--- config.mk ---
export PLATFORM = asap7
export DESIGN_NAME = stream_rr_arbiter
export DESIGN_NICKNAME = d
export VERILOG_FILES = /design/src/rtl/stream_rr_arbiter.sv
export SDC_FILE = /design/constraint.sdc
export NUM_CORES = 1
export LEC_CHECK = 0
export ABC_AREA = 1
export BUFFER_PORTS_ARGS = -buffer_cell BUFx4_ASAP7_75t_R
export CORE_MARGIN = 1.5
export CORE_UTILIZATION = 49
export CORNER = TC
export CTS_CLUSTER_SIZE = 30
export DETAILED_ROUTE_END_ITERATION = 6
export GPL_TIMING_DRIVEN = 1
export PLACE_DENSITY = 0.82
export SLEW_MARGIN = 20
export SYNTH_ARGS = -nofsm -noshare
export SYNTH_HDL_FRONTEND = slang
export SYNTH_SLANG_ARGS = --single-unit
--- constraint.sdc ---
# times in ps, capacitances in fF
create_clock -name clk -period 390 [get_ports clk]
set_clock_uncertainty 10 [all_clocks]
set_input_delay 0 -clock clk [delete_from_list [all_inputs] [get_ports clk]]
set_output_delay 0 -clock clk [all_outputs]
set_load 2 [all_outputs]
--- src/rtl/stream_rr_arbiter.sv ---
// Packet-granular round-robin arbiter sharing one registered valid/ready data path.
// A grant lasts until a last beat or until MAX_BEATS beats force a release.
module stream_rr_arbiter #(
    parameter int WIDTH     = 32,
    parameter int NUM_REQ   = 4,
    parameter int MAX_BEATS = 256,
    parameter int IDW       = $clog2(NUM_REQ)
) (
    input  logic                     clk,
    input  logic                     rst_n,
    input  logic [NUM_REQ-1:0]       in_valid,
    input  logic [NUM_REQ-1:0]       in_last,
    input  logic [NUM_REQ*WIDTH-1:0] in_data,
    output logic [NUM_REQ-1:0]       in_ready,
    output logic                     out_valid,
    output logic [WIDTH-1:0]         out_data,
    output logic                     out_last,
    output logic [IDW-1:0]           out_id,
    input  logic                     out_ready,
    output logic                     busy,
    output logic                     wdog_err
);
    localparam int CW = $clog2(MAX_BEATS + 1);

    typedef enum logic {IDLE, GRANT} state_t;

    state_t           state_reg, state_next;
    logic [IDW-1:0]   ptr_reg, ptr_next;
    logic [IDW-1:0]   grant_reg, grant_next;
    logic [CW-1:0]    cnt_reg, cnt_next;
    logic             out_valid_reg, out_valid_next;
    logic [WIDTH-1:0] out_data_reg, out_data_next;
    logic             out_last_reg, out_last_next;
    logic [IDW-1:0]   out_id_reg, out_id_next;
    logic             wdog_reg, wdog_next;

    logic [WIDTH-1:0] data_arr [NUM_REQ];
    logic [IDW-1:0]   winner;
    logic [IDW-1:0]   release_ptr;
    logic             slot_free;
    logic             in_xfer;

    assign slot_free = !out_valid_reg || out_ready;
    assign in_xfer   = (state_reg == GRANT) && slot_free && in_valid[grant_reg];

    generate
        for (genvar gi = 0; gi < NUM_REQ; gi++) begin : g_req
            assign data_arr[gi] = in_data[gi*WIDTH +: WIDTH];
            assign in_ready[gi] = (state_reg == GRANT) && (grant_reg == IDW'(gi)) && slot_free;
        end
    endgenerate

    // First valid requester at or after ptr, wrapping modulo NUM_REQ.
    always_comb begin
        logic [IDW:0] idx;
        logic         found;
        winner = ptr_reg;
        found  = 1'b0;
        idx    = '0;
        for (int k = 0; k < NUM_REQ; k++) begin
            idx = {1'b0, ptr_reg} + (IDW+1)'(k);
            if (idx >= (IDW+1)'(NUM_REQ)) begin
                idx = idx - (IDW+1)'(NUM_REQ);
            end
            if (!found && in_valid[idx[IDW-1:0]]) begin
                winner = idx[IDW-1:0];
                found  = 1'b1;
            end
        end
    end

    assign release_ptr = (grant_reg == IDW'(NUM_REQ - 1)) ? '0 : grant_reg + IDW'(1);

    always_comb begin
        state_next     = state_reg;
        ptr_next       = ptr_reg;
        grant_next     = grant_reg;
        cnt_next       = cnt_reg;
        out_valid_next = slot_free ? 1'b0 : out_valid_reg;
        out_data_next  = out_data_reg;
        out_last_next  = out_last_reg;
        out_id_next    = out_id_reg;
        wdog_next      = 1'b0;
        case (state_reg)
            IDLE: begin
                if (|in_valid) begin
                    grant_next = winner;
                    cnt_next   = '0;
                    state_next = GRANT;
                end
            end
            GRANT: begin
                if (in_xfer) begin
                    out_valid_next = 1'b1;
                    out_data_next  = data_arr[grant_reg];
                    out_last_next  = in_last[grant_reg];
                    out_id_next    = grant_reg;
                    cnt_next       = (cnt_reg == CW'(MAX_BEATS)) ? cnt_reg : cnt_reg + CW'(1);
                    if (in_last[grant_reg]) begin
                        ptr_next   = release_ptr;
                        state_next = IDLE;
                    end else if (cnt_reg == CW'(MAX_BEATS - 1)) begin
                        // Beat number MAX_BEATS without last: forward it, then force release.
                        ptr_next   = release_ptr;
                        state_next = IDLE;
                        wdog_next  = 1'b1;
                    end
                end
            end
            default: state_next = IDLE;
        endcase
    end

    always_ff @(posedge clk or negedge rst_n) begin
        if (!rst_n) begin
            state_reg     <= IDLE;
            ptr_reg       <= '0;
            grant_reg     <= '0;
            cnt_reg       <= '0;
            out_valid_reg <= 1'b0;
            out_data_reg  <= '0;
            out_last_reg  <= 1'b0;
            out_id_reg    <= '0;
            wdog_reg      <= 1'b0;
        end else begin
            state_reg     <= state_next;
            ptr_reg       <= ptr_next;
            grant_reg     <= grant_next;
            cnt_reg       <= cnt_next;
            out_valid_reg <= out_valid_next;
            out_data_reg  <= out_data_next;
            out_last_reg  <= out_last_next;
            out_id_reg    <= out_id_next;
            wdog_reg      <= wdog_next;
        end
    end

    assign out_valid = out_valid_reg;
    assign out_data  = out_data_reg;
    assign out_last  = out_last_reg;
    assign out_id    = out_id_reg;
    assign busy      = (state_reg == GRANT);
    assign wdog_err  = wdog_reg;

    a_ready_onehot: assert property (@(posedge clk) disable iff (!rst_n) $onehot0(in_ready));
    a_stall_stable: assert property (@(posedge clk) disable iff (!rst_n)
        (out_valid && !out_ready) |=> (out_valid && $stable(out_data) && $stable(out_last) && $stable(out_id)));
    a_no_xfer_full: assert property (@(posedge clk) disable iff (!rst_n)
        !slot_free |-> ((in_valid & in_ready) == '0));
endmodule

--- asap7_excerpts/config.mk ---
# Some lines of asap7/config.mk
# The design's config.mk overrides what is set with ?=.
export DONT_USE_CELLS          = *x1p*_ASAP7* *xp*_ASAP7*
export DONT_USE_CELLS          += SDF* ICG*
export MIN_ROUTING_LAYER       ?= M2
export MIN_CLK_ROUTING_LAYER   ?= M4
export MAX_ROUTING_LAYER       ?= M7
--- asap7_excerpts/tech.lef ---
# Some lines of asap7/lef/asap7_tech_1x_201209.lef
LAYER M1
  TYPE ROUTING ;
  DIRECTION VERTICAL ;
  PITCH 0.036 ;
  WIDTH 0.018 ;
END M1
LAYER M2
  TYPE ROUTING ;
  DIRECTION HORIZONTAL ;
  WIDTH 0.018 ;
  PITCH 0.045 0.036 ;
END M2
LAYER M3
  TYPE ROUTING ;
  DIRECTION VERTICAL ;
  PITCH 0.036 ;
  WIDTH 0.018 ;
END M3
LAYER M4
  TYPE ROUTING ;
  DIRECTION HORIZONTAL ;
  PITCH 0.048 ;
  WIDTH 0.024 ;
END M4
LAYER M5
  TYPE ROUTING ;
  DIRECTION VERTICAL ;
  PITCH 0.048 ;
  WIDTH 0.024 ;
END M5
LAYER M6
  TYPE ROUTING ;
  DIRECTION HORIZONTAL ;
  PITCH 0.064 ;
  WIDTH 0.032 ;
END M6
LAYER M7
  TYPE ROUTING ;
  DIRECTION VERTICAL ;
  PITCH 0.064 ;
  WIDTH 0.032 ;
  TYPE ROUTING ;
  DIRECTION VERTICAL ;
END M7
# Some lines of asap7/lef/asap7sc7p5t_28_R_1x_220121a.lef
SITE asap7sc7p5t
  CLASS CORE ;
  SIZE 0.054 BY 0.270 ;
END asap7sc7p5t
--- asap7_excerpts/setRC.tcl ---
# Some lines of asap7/setRC.tcl
# Resistance in kohm and capacitance in fF, per um of wire. Final timing uses extracted values instead.
set_layer_rc -layer M2 -resistance 4.62311E-02 -capacitance 1.84542E-01
set_layer_rc -layer M3 -resistance 3.63251E-02 -capacitance 1.53955E-01
set_layer_rc -layer M4 -resistance 2.03083E-02 -capacitance 1.89434E-01
set_layer_rc -layer M5 -resistance 1.93005E-02 -capacitance 1.71593E-01
set_layer_rc -layer M6 -resistance 1.18619E-02 -capacitance 1.76146E-01
set_layer_rc -layer M7 -resistance 1.25311E-02 -capacitance 1.47030E-01
set_wire_rc -signal -resistance 3.23151E-02 -capacitance 1.73323E-01
set_wire_rc -clock -resistance 5.13971E-02 -capacitance 1.44549E-01
--- asap7_excerpts/cells.lib ---
/* An excerpt, not the whole library; the values are those that the flow read. Cells: for some kinds
   of gate, the type with the most total area after synthesis of the first run. It also covers part
   of the worst setup path after layout of the first run. Delay tables are given for some arcs of
   that path, cut to the rows and columns near its slews and loads. Where several tables fit an
   arc's edges, the slowest sets its delay; tables that set no delay on this path are left out. The
   other tables are samples, cut to their first index points. All files have the units and
   conditions of the first. Other cells, attributes and tables are omitted. */
/* asap7/lib/NLDM/asap7sc7p5t_AO_RVT_TT_nldm_211120.lib.gz */
library (asap7sc7p5t_AO_RVT_TT_nldm_211120) {
  delay_model : table_lookup;
  capacitive_load_unit (1,ff);
  leakage_power_unit : "1pW";
  time_unit : "1ps";
  voltage_unit : "1V";
  nom_temperature : 25;
  nom_voltage : 0.7;
  operating_conditions (PVT_0P7V_25C) {
    process : 1;
    temperature : 25;
    voltage : 0.7;
  }
  lu_table_template (delay_template_7x7_x1) {
    variable_1 : input_net_transition;
    variable_2 : total_output_net_capacitance;
  }
  cell (AO221x1_ASAP7_75t_R) {
    area : 0.1458;
    leakage_power () {
      value : 116.07;
    }
    pin (Y) {
      direction : output;
      function : "(A1 * A2) + (B1 * B2) + (C)";
    }
    pin (A1) {
      direction : input;
      capacitance : 0.47191;
    }
    pin (A2) {
      direction : input;
      capacitance : 0.437606;
    }
    pin (B1) {
      direction : input;
      capacitance : 0.517836;
    }
    pin (B2) {
      direction : input;
      capacitance : 0.484954;
    }
    pin (C) {
      direction : input;
      capacitance : 0.481658;
    }
  }
  cell (AO22x1_ASAP7_75t_R) {
    area : 0.13122;
    pin (Y) {
      direction : output;
      function : "(A1 * A2) + (B1 * B2)";
      timing () {
        related_pin : "B1";
        timing_sense : positive_unate;
        timing_type : combinational;
        when : "(!A1 * A2 * B2)";
        cell_fall (delay_template_7x7_x1) {
          index_1 ("40, 80, 160");
          index_2 ("0.72, 1.44");
          values ( \
            "35.6188, 38.9376", \
            "45.0064, 48.4855", \
            "57.9594, 61.7318" \
          );
        }
      }
    }
    pin (A1) {
      direction : input;
      capacitance : 0.373286;
    }
    pin (A2) {
      direction : input;
      capacitance : 0.408576;
    }
    pin (B1) {
      direction : input;
      capacitance : 0.396932;
    }
    pin (B2) {
      direction : input;
      capacitance : 0.423442;
    }
  }
}
/* asap7/lib/NLDM/asap7sc7p5t_INVBUF_RVT_TT_nldm_220122.lib.gz */
library (asap7sc7p5t_INVBUF_RVT_TT_nldm_211120) {
  lu_table_template (delay_template_7x7_x1) {
    variable_1 : input_net_transition;
    variable_2 : total_output_net_capacitance;
  }
  cell (BUFx3_ASAP7_75t_R) {
    area : 0.08748;
    pin (Y) {
      direction : output;
      function : "A";
      timing () {
        related_pin : "A";
        timing_sense : positive_unate;
        timing_type : combinational;
        cell_fall (delay_template_7x7_x1) {
          index_1 ("5, 10, 20");
          index_2 ("11.52, 23.04");
          values ( \
            "29.2754, 41.9648", \
            "30.9962, 43.6936", \
            "34.4761, 47.1618" \
          );
        }
      }
    }
    pin (A) {
      direction : input;
      capacitance : 0.62959;
    }
  }
}
/* asap7/lib/NLDM/asap7sc7p5t_SEQ_RVT_TT_nldm_220123.lib */
library (asap7sc7p5t_SEQ_RVT_TT_nldm_220123) {
  lu_table_template (delay_template_7x7) {
    variable_1 : input_net_transition;
    variable_2 : total_output_net_capacitance;
  }
  power_lut_template (passive_power_template_7x1) {
    variable_1 : input_transition_time;
  }
  cell (DFFASRHQNx1_ASAP7_75t_R) {
    area : 0.37908;
    leakage_power () {
      value : 288.555;
    }
    pin (QN) {
      direction : output;
      function : "IQN";
      timing () {
        related_pin : "CLK";
        timing_sense : non_unate;
        timing_type : rising_edge;
        cell_fall (delay_template_7x7) {
          index_1 ("40, 80, 160");
          index_2 ("5.76, 11.52");
          values ( \
            "91.4094, 113.046", \
            "99.6339, 121.274", \
            "110.844, 132.466" \
          );
        }
      }
    }
    pin (CLK) {
      direction : input;
      capacitance : 0.462899;
      internal_power () {
        when : "(!D * !RESETN * !SETN * !QN)";
        rise_power (passive_power_template_7x1) {
          index_1 ("5, 10, 20");
          values ( \
            "0.267014, 0.264108, 0.259228" \
          );
        }
      }
    }
    pin (D) {
      direction : input;
      capacitance : 0.561679;
    }
    pin (RESETN) {
      direction : input;
      capacitance : 0.73979;
    }
    pin (SETN) {
      direction : input;
      capacitance : 1.07945;
    }
    ff (IQN,IQNN) {
      clear : "!SETN";
      clocked_on : "CLK";
      next_state : "!D";
      preset : "!RESETN";
    }
  }
}
/* asap7/lib/NLDM/asap7sc7p5t_SIMPLE_RVT_TT_nldm_211120.lib.gz */
library (asap7sc7p5t_SIMPLE_RVT_TT_nldm_211120) {
  lu_table_template (delay_template_7x7_x1) {
    variable_1 : input_net_transition;
    variable_2 : total_output_net_capacitance;
  }
  power_lut_template (power_template_7x7_x1) {
    variable_1 : input_transition_time;
    variable_2 : total_output_net_capacitance;
  }
  cell (AND2x2_ASAP7_75t_R) {
    area : 0.08748;
    pin (Y) {
      direction : output;
      function : "(A * B)";
      timing () {
        related_pin : "A";
        timing_sense : positive_unate;
        timing_type : combinational;
        cell_fall (delay_template_7x7_x1) {
          index_1 ("40, 80");
          index_2 ("1.44, 2.88");
          values ( \
            "32.0602, 35.2617", \
            "42.0096, 45.4473" \
          );
        }
      }
    }
    pin (A) {
      direction : input;
      capacitance : 0.483326;
    }
    pin (B) {
      direction : input;
      capacitance : 0.526322;
    }
  }
  cell (NAND2x1_ASAP7_75t_R) {
    area : 0.08748;
    pin (Y) {
      direction : output;
      function : "(!A) + (!B)";
      timing () {
        related_pin : "B";
        timing_sense : negative_unate;
        timing_type : combinational;
        cell_fall (delay_template_7x7_x1) {
          index_1 ("10, 20, 40");
          index_2 ("0.72, 1.44");
          values ( \
            "8.14373, 10.2745", \
            "10.2158, 13.1088", \
            "12.9037, 16.8992" \
          );
        }
      }
    }
    pin (A) {
      direction : input;
      capacitance : 0.990183;
    }
    pin (B) {
      direction : input;
      capacitance : 0.990331;
    }
  }
  cell (NOR2x1_ASAP7_75t_R) {
    area : 0.08748;
    leakage_power () {
      value : 82.0628;
    }
    pin (Y) {
      direction : output;
      function : "(!A * !B)";
      timing () {
        related_pin : "B";
        timing_sense : negative_unate;
        timing_type : combinational;
        cell_rise (delay_template_7x7_x1) {
          index_1 ("10, 20");
          index_2 ("0.72, 1.44");
          values ( \
            "9.71345, 12.7294", \
            "12.2779, 15.8252" \
          );
        }
      }
      internal_power () {
        related_pin : "B";
        rise_power (power_template_7x7_x1) {
          index_1 ("5, 10, 20");
          index_2 ("0.72, 1.44");
          values ( \
            "0.228081, 0.232551", \
            "0.22085, 0.227728", \
            "0.215885, 0.21955" \
          );
        }
      }
    }
    pin (A) {
      direction : input;
      capacitance : 1.00136;
    }
    pin (B) {
      direction : input;
      capacitance : 1.01718;
    }
  }
}
Cells and area after synthesis of the first run, for the excerpt's cell types
{"lib_cell": "DFFASRHQNx1", "count": 51, "total_area_um2": 19.333}
{"lib_cell": "NOR2x1", "count": 59, "total_area_um2": 5.161}
{"lib_cell": "AO221x1", "count": 32, "total_area_um2": 4.666}
{"lib_cell": "AO22x1", "count": 33, "total_area_um2": 4.330}
{"lib_cell": "NAND2x1", "count": 16, "total_area_um2": 1.400}
{"lib_cell": "AND2x2", "count": 6, "total_area_um2": 0.525}
{"lib_cell": "BUFx3", "count": 2, "total_area_um2": 0.175}
{"lib_cell": "other types (24)", "count": 182, "total_area_um2": 15.499}
{"lib_cell": "all cells", "count": 381, "total_area_um2": 51.088}

Slew, load and delay along the final worst setup path of the first run
With extracted wires. A load is pins plus wire; the timer also models wire resistance, so a delay can differ from the table's value at that load.
{"block": "layout_launch", "kind": "register to register", "launch_clk_at_ps": 57.2}
{"lib_cell": "DFFASRHQNx1", "pins": "CLK to QN", "edges": "rise to fall", "wire_delay_in_ps": 0.0, "input_transition_ps": 44.7, "fanout": 5, "output_load_fF": 6.21, "cell_delay_ps": 93.8}
{"lib_cell": "AND2x2", "pins": "A to Y", "edges": "fall to fall", "wire_delay_in_ps": 0.3, "input_transition_ps": 61.0, "fanout": 2, "output_load_fF": 1.52, "cell_delay_ps": 37.4}
{"lib_cell": "BUFx3", "pins": "A to Y", "edges": "fall to fall", "wire_delay_in_ps": 0.1, "input_transition_ps": 11.9, "fanout": 34, "output_load_fF": 22.76, "cell_delay_ps": 32.9}
{"lib_cell": "AO22x1", "pins": "B1 to Y", "edges": "fall to fall", "wire_delay_in_ps": 21.9, "input_transition_ps": 89.9, "fanout": 1, "output_load_fF": 0.93, "cell_delay_ps": 47.6}
{"lib_cell": "AOI221x1", "pins": "C to Y", "edges": "fall to rise", "wire_delay_in_ps": 0.1, "input_transition_ps": 14.6, "fanout": 1, "output_load_fF": 0.57, "cell_delay_ps": 14.4}
{"lib_cell": "BUFx2", "pins": "A to Y", "edges": "rise to rise", "wire_delay_in_ps": 0.0, "input_transition_ps": 26.1, "fanout": 2, "output_load_fF": 2.48, "cell_delay_ps": 26.1}
{"lib_cell": "NAND2x1", "pins": "B to Y", "edges": "rise to fall", "wire_delay_in_ps": 0.3, "input_transition_ps": 15.6, "fanout": 1, "output_load_fF": 0.74, "cell_delay_ps": 9.4}
{"lib_cell": "BUFx2", "pins": "A to Y", "edges": "fall to fall", "wire_delay_in_ps": 0.1, "input_transition_ps": 16.0, "fanout": 2, "output_load_fF": 1.80, "cell_delay_ps": 23.1}
{"lib_cell": "NOR2x1", "pins": "B to Y", "edges": "fall to rise", "wire_delay_in_ps": 0.1, "input_transition_ps": 11.0, "fanout": 1, "output_load_fF": 0.66, "cell_delay_ps": 9.7}
{"lib_cell": "BUFx2", "pins": "A to Y", "edges": "rise to rise", "wire_delay_in_ps": 0.1, "input_transition_ps": 12.7, "fanout": 1, "output_load_fF": 0.64, "cell_delay_ps": 18.0}
{"block": "layout_capture", "arrival_time_ps": 392.7, "required_ps": 423.0, "setup_slack_ps": 30.3}

==> results.toml, run 1 <==
[status]
status = "complete, no violations"

[drt]
vias = 5222
ant_nets = 0
drtPass1Iterations = 6
drtIter0Drc = 143
routed_via_density = 6.43
routed_wl_um = 1610
wire_per_inst_um = 1.98
drc = 0

[clocking]
htreeDepth = 2
cts.path.max_buffers = 2
clkLatencyLatePin_ps = 58
postCtsSetupBuffers = 0
cts_tree = "done"
cts_buffers = 5
hold_buffers = 138
cts_resized = 0
root_buffer = "BUFx2"
clk_pin_slew_ps = 47
clock-sinks = 51

[timing]
post-route-min-period_ps = 360
setup_tns_ps = 0
rsz0062_at_grt = "false"
fmax_mhz = 2780
tightest_slew_ps = 231
post-route-period-util_pct = 92.2
maxSlewViolCount = 0
slew_headroom_pct = 27.9
hold_viol = 0
setup_viol = 0

[floorplanning]
fp.dieH_um = 13.2
dieArea_um2 = 175
std_cell_rows = 37
start_util_pct = 50.4
pin_count = 181
chipWidth_um = 13.2
core_area_um2 = 101

[critical_path]
critical_path.max_fanout = 34
crit_family = "buffers and inverters"
cpMostUsedCell = "BUFx2"
worstSetupPathType = "reg2reg"
crit_slowest_cell = "DFFASRHQNx1"
crit_arrival_ps = 393
critPathBufInv = 4
critPathLaunchType = "flop"
worstPathCellList = "AND2x2, BUFx3, AO22x1, AOI221x1, BUFx2, NAND2x1, BUFx2, NOR2x1, BUFx2"
cp_slowest_stage_delay_ps = 94
worst_setup_path_end_kind = "flop"
cp.required_ps = 423

[cells_and_area]
largest_reg_flops = 32
multi_input_area_um2 = 26.8
num-fill-cells = 452
areaGrowthSynthToFinish_pct = 62.3
seqCellArea_um2 = 19.3
fin_nets = 877
drive_gt1_share_pct = 49.7
diodes = 0

[logic_synthesis]
seq_area_frac_synth_pct = 37.8
synth_top_area_share_pct = 37.8
yosysMostFrequentCell = "NOR2x1"
ys_ff_latch = 51
ys_warn_count = 1
synthCells = 381
syn_area_per_cell_um2 = 0.134
synth_area_leader_cell = "DFFASRHQNx1"
async_flop_share_pct = 100
yosys-top-cells-area = "DFFASRHQNx1 38%, NOR2x1 10%, AO221x1 9.1%"
ys_types = 31
synth_top_flop_cell = "DFFASRHQNx1"
synth_area_um2 = 51.1
ys_top_cells_by_count = "59 x NOR2x1, 54 x INVx1, 51 x DFFASRHQNx1"

[placed_design]
hpwl_um = 1110
routabilityCongestion = 0.522
port_buffers = 180

[global_route]
use_m3_pct = 23.4
grt_busiest_layer = "M3"
grt_pass1_vias = 5049
grt.total_usage_pct = 11.0
gr-usage-m4_pct = 2.62
grtUsagem2_pct = 22.1
grt_pass1_wl_um = 2540
grt-ovfl-total = 0
grt_max_degree = 74

[pwr]
p_comb_share_pct = 71.7
sequentialPowerShare_pct = 22.8
peakVddDrop_mv = 8.35
pwr-share-clk_pct = 5.6
internal_power_mw = 0.778
p_total_mw = 1.34
powerDensity_mw_per_mm2 = 16100
p_sw_share_pct = 41.9
p_leak_nw = 63.4
p_sw_mw = 0.560

[run]
cap_violations = 0

[min_path]
hold_class = "in2async"
## routing by layer
| metal | wire, µm | vias to the layer above |
|---|---|---|
| M5 | 148 | 0 |
| M7 | 0 | - |
| M6 | 0 | 0 |
| M2 | 482 | 2649 |
| M3 | 805 | 457 |
| M1 | - | 1981 |
| M4 | 174 | 135 |
## power groups by stage
stage | Clock [mW] | Sequential [mW] | Combinational (mW)
after global placement | 0 | 0.307 | 0.770
final | 0.0744 | 0.305 | 0.959
after CTS | 0.0757 | 0.304 | 0.947
after global routing | 0.0793 | 0.310 | 1.00
after floorplan | 0 | 0.293 | 0.626
after detailed placement | 0 | 0.309 | 0.776
## final timing paths
kind	startpoint	end	slack [ps]	depth (start not counted)
min reg2reg	busy	busy	61	1
min	rst_n	out_data[14]	3	3
max	grant_reg[0]	wdog_err	30	9
min in group clk	in_last[1]	ptr_reg[1]	3	6
max reg2reg	grant_reg[0]	wdog_err	30	9
max in group asynchronous	rst_n	out_data[29]	313	3
## final cells by class
type / instances / share of cell area, %
Timing Repair Buffer: 324 / 35.1
Multi-Input combinational cell: 246 / 32.3
Sequential cell: 51 / 23.3
Inverter: 59 / 3.22
Tie cell: 51 / 2.69
Tap cell: 74 / 2.60
Clock buffer: 6 / 0.686
Clock inverter: 1 / 0.123
## stage by stage
stage	cell area, µm²	utilization (%)	setup slack (ps)	hold WS (ps)	instances
floorplan	53.3	-	91.4	-31.2	431
global placement	72.1	71.1	61.4	16.8	666
detailed placement	72.1	71.1	56.9	18.3	666
CTS	82.8	81.7	49.7	-11.4	811
global route	82.9	81.7	21.0	5.44	812
finish	82.9	81.7	30.3	2.62	812
## layout by cell type, fill, tap and decap left out, types with 5 or more instances in the layout
master         n
BUFx4        180
BUFx2        144
NOR2x1        59
INVx1         54
DFFASRHQNx1   51
TIEHIx1       51
AO21x1        42
AO22x1        33
AO221x1       32
NAND2x1       16
OAI21x1       14
AND2x2         6
AND3x1         6
AOI21x1        6
AO21x2         5
## logic make-up (layout without fill, tap and decap cells)
family                 after synthesis  count (layout)  share of synthesized area, %
other                                1              51                        0.0856
flip-flops                          51              51                          37.8
buffers and inverters               83             390                          9.65
AND/OR/NAND/NOR                     98              98                          17.8
AO/OA/AOI/OAI                      143             143                          33.0
XOR/XNOR                             5               5                          1.57
## worst register-to-register path: stages (launching register included)
cell	delay, ps
DFFASRHQNx1	94
AND2x2	38
BUFx3	33
AO22x1	70
AOI221x1	14
BUFx2	26
NAND2x1	10
BUFx2	23
NOR2x1	10
BUFx2	18
(Power assumes the default switching activity.)
==> run 2: changes to the inputs <==
--- a/config.mk
+++ b/config.mk
@@ -13,7 +13,7 @@
 export CTS_CLUSTER_SIZE = 30
 export DETAILED_ROUTE_END_ITERATION = 6
 export GPL_TIMING_DRIVEN = 1
-export PLACE_DENSITY = 0.82
+export PLACE_DENSITY_LB_ADDON = 0.3
 export SLEW_MARGIN = 20
 export SYNTH_ARGS = -nofsm -noshare
 export SYNTH_HDL_FRONTEND = slang
==> run 2 against run 1 <==
Compared with the run above:
- maximum frequency up 2.6%
- worst hold slack improved by 1.2 ps
- flip-flop and latch count is the same
- design area is 0.11% higher
- setup slack gained 9.0 ps
- cell count up 0.25%
- critical path depth is the same
- first-iteration DRC count up 7.0%
- wire length grew 2.2%
- non-clock buffer count is 1 higher
- count of clock-buffer cells in the layout is 1 higher
- combinational power up 0.4%
- critical path type unchanged
- highest routed layer unchanged
==> results.toml, run 2 (synthesized netlist as in run 1, its figures left out) <==
[clocking]
clock-sinks = 51
htreeDepth = 2
postCtsSetupBuffers = 0
root_buffer = "BUFx2"
clk_pin_slew_ps = 46
cts.path.max_buffers = 2
cts_buffers = 5
cts_tree = "done"
clkLatencyLatePin_ps = 59
cts_resized = 0

[timing]
post-route-period-util_pct = 89.9
slew_headroom_pct = 26.6
hold_viol = 0
setup_tns_ps = 0
setup_viol = 0
fmax_mhz = 2850
rsz0062_at_grt = "false"
tightest_slew_ps = 235
post-route-min-period_ps = 351
maxSlewViolCount = 0

[drt]
routed_via_density = 6.38
wire_per_inst_um = 2.02
routed_wl_um = 1650
vias = 5192
drtPass1Iterations = 4
drc = 0
wl_m2_um = 528
ant_nets = 0
drtIter0Drc = 153
dr_wl_m3_um = 798
m4_length_um = 209

[status]
status = "complete, no violations"

[critical_path]
cp_slowest_stage_delay_ps = 93
critical_path.max_fanout = 34
critPathLaunchType = "flop"
cp.required_ps = 426
crit_slowest_cell = "DFFASRHQNx1"
reg2reg_to = "wdog_err"
crit_arrival_ps = 386
rr_startpoint = "grant_reg[0]"
worstPathCellList = "AND2x2, BUFx3, AO22x1, AOI221x1, BUFx2, NAND2x1, BUFx2, NOR2x1, BUFx2"
critPathLaunch = "grant_reg[0]"
critPathBufInv = 4
worstSetupPathType = "reg2reg"
worst_setup_path_end_kind = "flop"
ff2ff_setup_slack_ps = 39
cpMostUsedCell = "BUFx2"
reg2reg_depth = 9
crit_family = "buffers and inverters"

[cells_and_area]
areaGrowthSynthToFinish_pct = 62.4
diodes = 0
multi_input_area_um2 = 26.8
fin_nets = 878
drive_gt1_share_pct = 49.9
largest_reg_flops = 32
final_common_cell = "BUFx4"
num-fill-cells = 432
fin_util_pct = 81.8
seqCellArea_um2 = 19.3
final_cell_mix = "180 x BUFx4, 145 x BUFx2, 59 x NOR2x1, 54 x INVx1"

[floorplanning]
fp.dieH_um = 13.2
dieArea_um2 = 175
start_util_pct = 50.4
std_cell_rows = 37
pin_count = 181
core_area_um2 = 101
chipWidth_um = 13.2

[run]
cap_violations = 0

[placed_design]
hpwl_um = 1120
port_buffers = 180
routabilityCongestion = 0.540

[pwr]
p_total_mw = 1.35
powerDensity_mw_per_mm2 = 16200
peakVddDrop_mv = 8.29
p_leak_nw = 63.4

[global_route]
grt_pass1_vias = 5107
grt_max_degree = 54
grt_pass1_wl_um = 2580
grt.total_usage_pct = 11.3
grt-ovfl-total = 0

[min_path]
hold_class = "in2async"
==> run 2: what timing repair did <==
item                                    in CTS  in global routing
hold buffers                               138                  1
endpoints found under the hold margin       91                  3
endpoints found under the setup margin       0                  0
==> run 2: final cells by class <==
type	count	area share, %
clock buffers	7	0.773
repair buffers	325	35.0
clock inverters	1	0.105
tie cells	51	2.69
multi-input cells	246	32.3
well taps	74	2.60
flip-flops and latches	51	23.3
inverters	59	3.22
==> run 2: report_power, final <==
group	internal [mW]	leakage, nW	switching, mW
logic	0.513	54.2	0.450
registers	0.239	8.40	0.0657
clock network	0.0277	0.819	0.0506
==> run 2: worst min-delay path: stages <==
cell,delay (ps)
BUFx2,13
BUFx4,21
BUFx2,87
==> run 2: worst max-delay path by stage <==
stage,slack (ps),end,cells past startpoint
global placement,68,ptr_reg[1],10
finish,39,wdog_err,9
global route,27,wdog_err,9
detailed placement,63,ptr_reg[1],10
floorplan,91,ptr_reg[1],9
CTS,54,ptr_reg[1],8
==> run 2: per-stage QoR <==
step | hold slack [ps] | instance area, µm² | setup WS (ps) | instances
after CTS | -12.2 | 82.9 | 54.5 | 813
after global placement | 18.1 | 72.1 | 68.0 | 667
after detailed placement | 18.9 | 72.1 | 63.3 | 667
after floorplan | -31.2 | 53.3 | 91.4 | 431
after global routing | 3.87 | 83.0 | 27.1 | 814
final | 3.84 | 83.0 | 39.3 | 814
==> run 2: metal layers <==
| metal | up-vias | track usage, % | part of all wire (%) |
|---|---|---|---|
| M1 | 1984 | - | - |
| M2 | 2642 | 23.1 | 32 |
| M3 | 471 | 23.5 | 48 |
| M4 | 95 | 3.81 | 13 |
| M5 | 0 | 4.53 | 6.7 |
| M6 | 0 | 0 | 0 |
| M7 | - | 0 | 0 |
==> run 3: changes to the inputs <==
--- a/config.mk
+++ b/config.mk
@@ -8,7 +8,7 @@
 export ABC_AREA = 1
 export BUFFER_PORTS_ARGS = -buffer_cell BUFx4_ASAP7_75t_R
 export CORE_MARGIN = 1.5
-export CORE_UTILIZATION = 49
+export CORE_UTILIZATION = 43
 export CORNER = TC
 export CTS_CLUSTER_SIZE = 30
 export DETAILED_ROUTE_END_ITERATION = 6
==> run 3 against run 2 <==
Compared with the run above:
- the run now ends with negative hold slack unresolved
- cell count up 0.37%
- core utilization down 8.7 points
- global-route usage shrank 1.6 points
- first-iteration DRC count grew 35%
- clock power rose by 8.6%
- die area increased by 11%
- combinational power is 2.8% lower
==> results.toml, run 3 (synthesized netlist as in run 1, its figures left out) <==
[status]
status = "finished, violations left"
failed_checks = "negative hold slack"

[cells_and_area]
design_area_um2 = 83.5
diodes = 0
final_common_cell = "BUFx4"
fin_nets = 877
fin_util_pct = 73.1
areaGrowthSynthToFinish_pct = 63.5
num-fill-cells = 538
multi_input_area_um2 = 26.8
drive_gt1_share_pct = 49.8
largest_reg_flops = 32
seqCellArea_um2 = 19.3
final_cell_mix = "185 x BUFx4, 137 x BUFx2, 59 x NOR2x1, 54 x INVx1"

[timing]
slew_headroom_pct = 65.3
maxSlewViolCount = 0
tightest_slew_ps = 111
setup_ws_ps = 54.9
fmax_mhz = 2980
post-route-period-util_pct = 85.9
setup_tns_ps = 0
rsz0062_at_grt = "false"
hold_viol = 1
setup_viol = 0
post-route-min-period_ps = 335
holdWs_ps = -0.969

[floorplanning]
chipWidth_um = 13.9
pin_count = 181
fp.dieH_um = 13.9
start_util_pct = 44.7
dieArea_um2 = 193
std_cell_rows = 39
core_area_um2 = 114

[placed_design]
routabilityCongestion = 0.521
dp_slack_ps = 62.3
hpwl_um = 1150
port_buffers = 180
placed_area_um2 = 72.2

[drt]
drtPass1Iterations = 4
m4_length_um = 198
ant_nets = 0
drc = 0
routed_wl_um = 1590
dr_wl_m3_um = 732
drtIter0Drc = 206
wl_m2_um = 532
wire_per_inst_um = 1.95
routed_via_density = 6.32
vias = 5161

[min_path]
hold_class = "in2reg"
whs_endpoint = "out_data[11]"
min_path_cells = 4
worstHoldStart = "in_data[43]"

[clocking]
root_buffer = "BUFx4"
clkLatencyLatePin_ps = 58
cts_buffers = 5
clock-sinks = 51
cts.path.max_buffers = 2
postCtsSetupBuffers = 0
cts_resized = 0
clk_pin_slew_ps = 28
cts_tree = "done"
htreeDepth = 2

[critical_path]
reg2reg_to = "ptr_reg[1]"
crit_family = "compound AO/OA/AOI/OAI gates"
cpMostUsedCell = "OAI21x1"
ff2ff_setup_slack_ps = 55
worstSetupPathType = "reg2reg"
crit_arrival_ps = 363
cp_slowest_stage_delay_ps = 89
rr_startpoint = "grant_reg[0]"
crit_slowest_cell = "DFFASRHQNx1"
critical_path.max_fanout = 34
cp.required_ps = 418
worstPathCellList = "NOR2x1, BUFx3, AO22x1, AOI221x1, BUFx2, AOI21x1, OAI21x1, OAI21x1"
reg2reg_depth = 8
critPathBufInv = 2
critPathLaunchType = "flop"
worst_setup_path_end_kind = "flop"

[global_route]
grt-ovfl-total = 0
grt_pass1_wl_um = 2450
grt_pass1_vias = 4788
grt.total_usage_pct = 9.63
grt_max_degree = 61

[pwr]
p_total_mw = 1.33
peakVddDrop_mv = 8.05
p_leak_nw = 64.1
powerDensity_mw_per_mm2 = 15900

[run]
cap_violations = 0
[run 3: worst max path at each step]
stage / from / end / slack [ps] / cells after the start
after floorplan: grant_reg[0] / ptr_reg[1] / 91 / 9
after global placement: busy / cnt_reg[2] / 69 / 7
after detailed placement: busy / cnt_reg[2] / 62 / 7
after CTS: grant_reg[0] / ptr_reg[1] / 53 / 8
after global routing: grant_reg[0] / ptr_reg[1] / 42 / 8
final: grant_reg[0] / ptr_reg[1] / 55 / 8
[run 3: repair_timing]
| item | 4_1_cts | 5_1_grt |
|---|---|---|
| hold endpoints to repair | 91 | 14 |
| hold buffers | 129 | 7 |
| endpoints found under the setup margin | 0 | 0 |
[run 3: final cells by class]
| type | count | area share, % |
|---|---|---|
| multi-input cells | 246 | 32.1 |
| repair buffers | 324 | 35.2 |
| flip-flops and latches | 51 | 23.1 |
| well taps | 78 | 2.72 |
| tie cells | 51 | 2.67 |
| clock buffers | 7 | 0.908 |
| inverters | 59 | 3.19 |
| clock inverters | 1 | 0.122 |
[run 3: routing by layer]
metal | part of all wire, % | GRT usage (%)
M7 | 0 | 0
M6 | 0 | 0
M5 | 8.0 | 4.24
M4 | 12 | 2.95
M3 | 46 | 19.2
M2 | 33 | 20.8
[run 3: power breakdown]
part / switching [mW] / total, mW / internal (mW)
combinational: 0.437 / 0.936 / 0.499
clock: 0.0489 / 0.0850 / 0.0361
sequential: 0.0648 / 0.305 / 0.240
total: 0.551 / 1.33 / 0.775
[run 3: tightest hold or removal path, delay by kind of cell]
| family | cells | cell delay [ps] |
|---|---|---|
| AO/OA/AOI/OAI | 2 | 45 |
| buffers and inverters | 2 | 40 |
[run 3: per-stage QoR]
stage	hold slack (ps)	std cells
floorplan	-31.2	431
global placement	17.5	671
detailed placement	17.5	671
CTS	0.131	808
global route	0.217	817
finish	-0.969	817
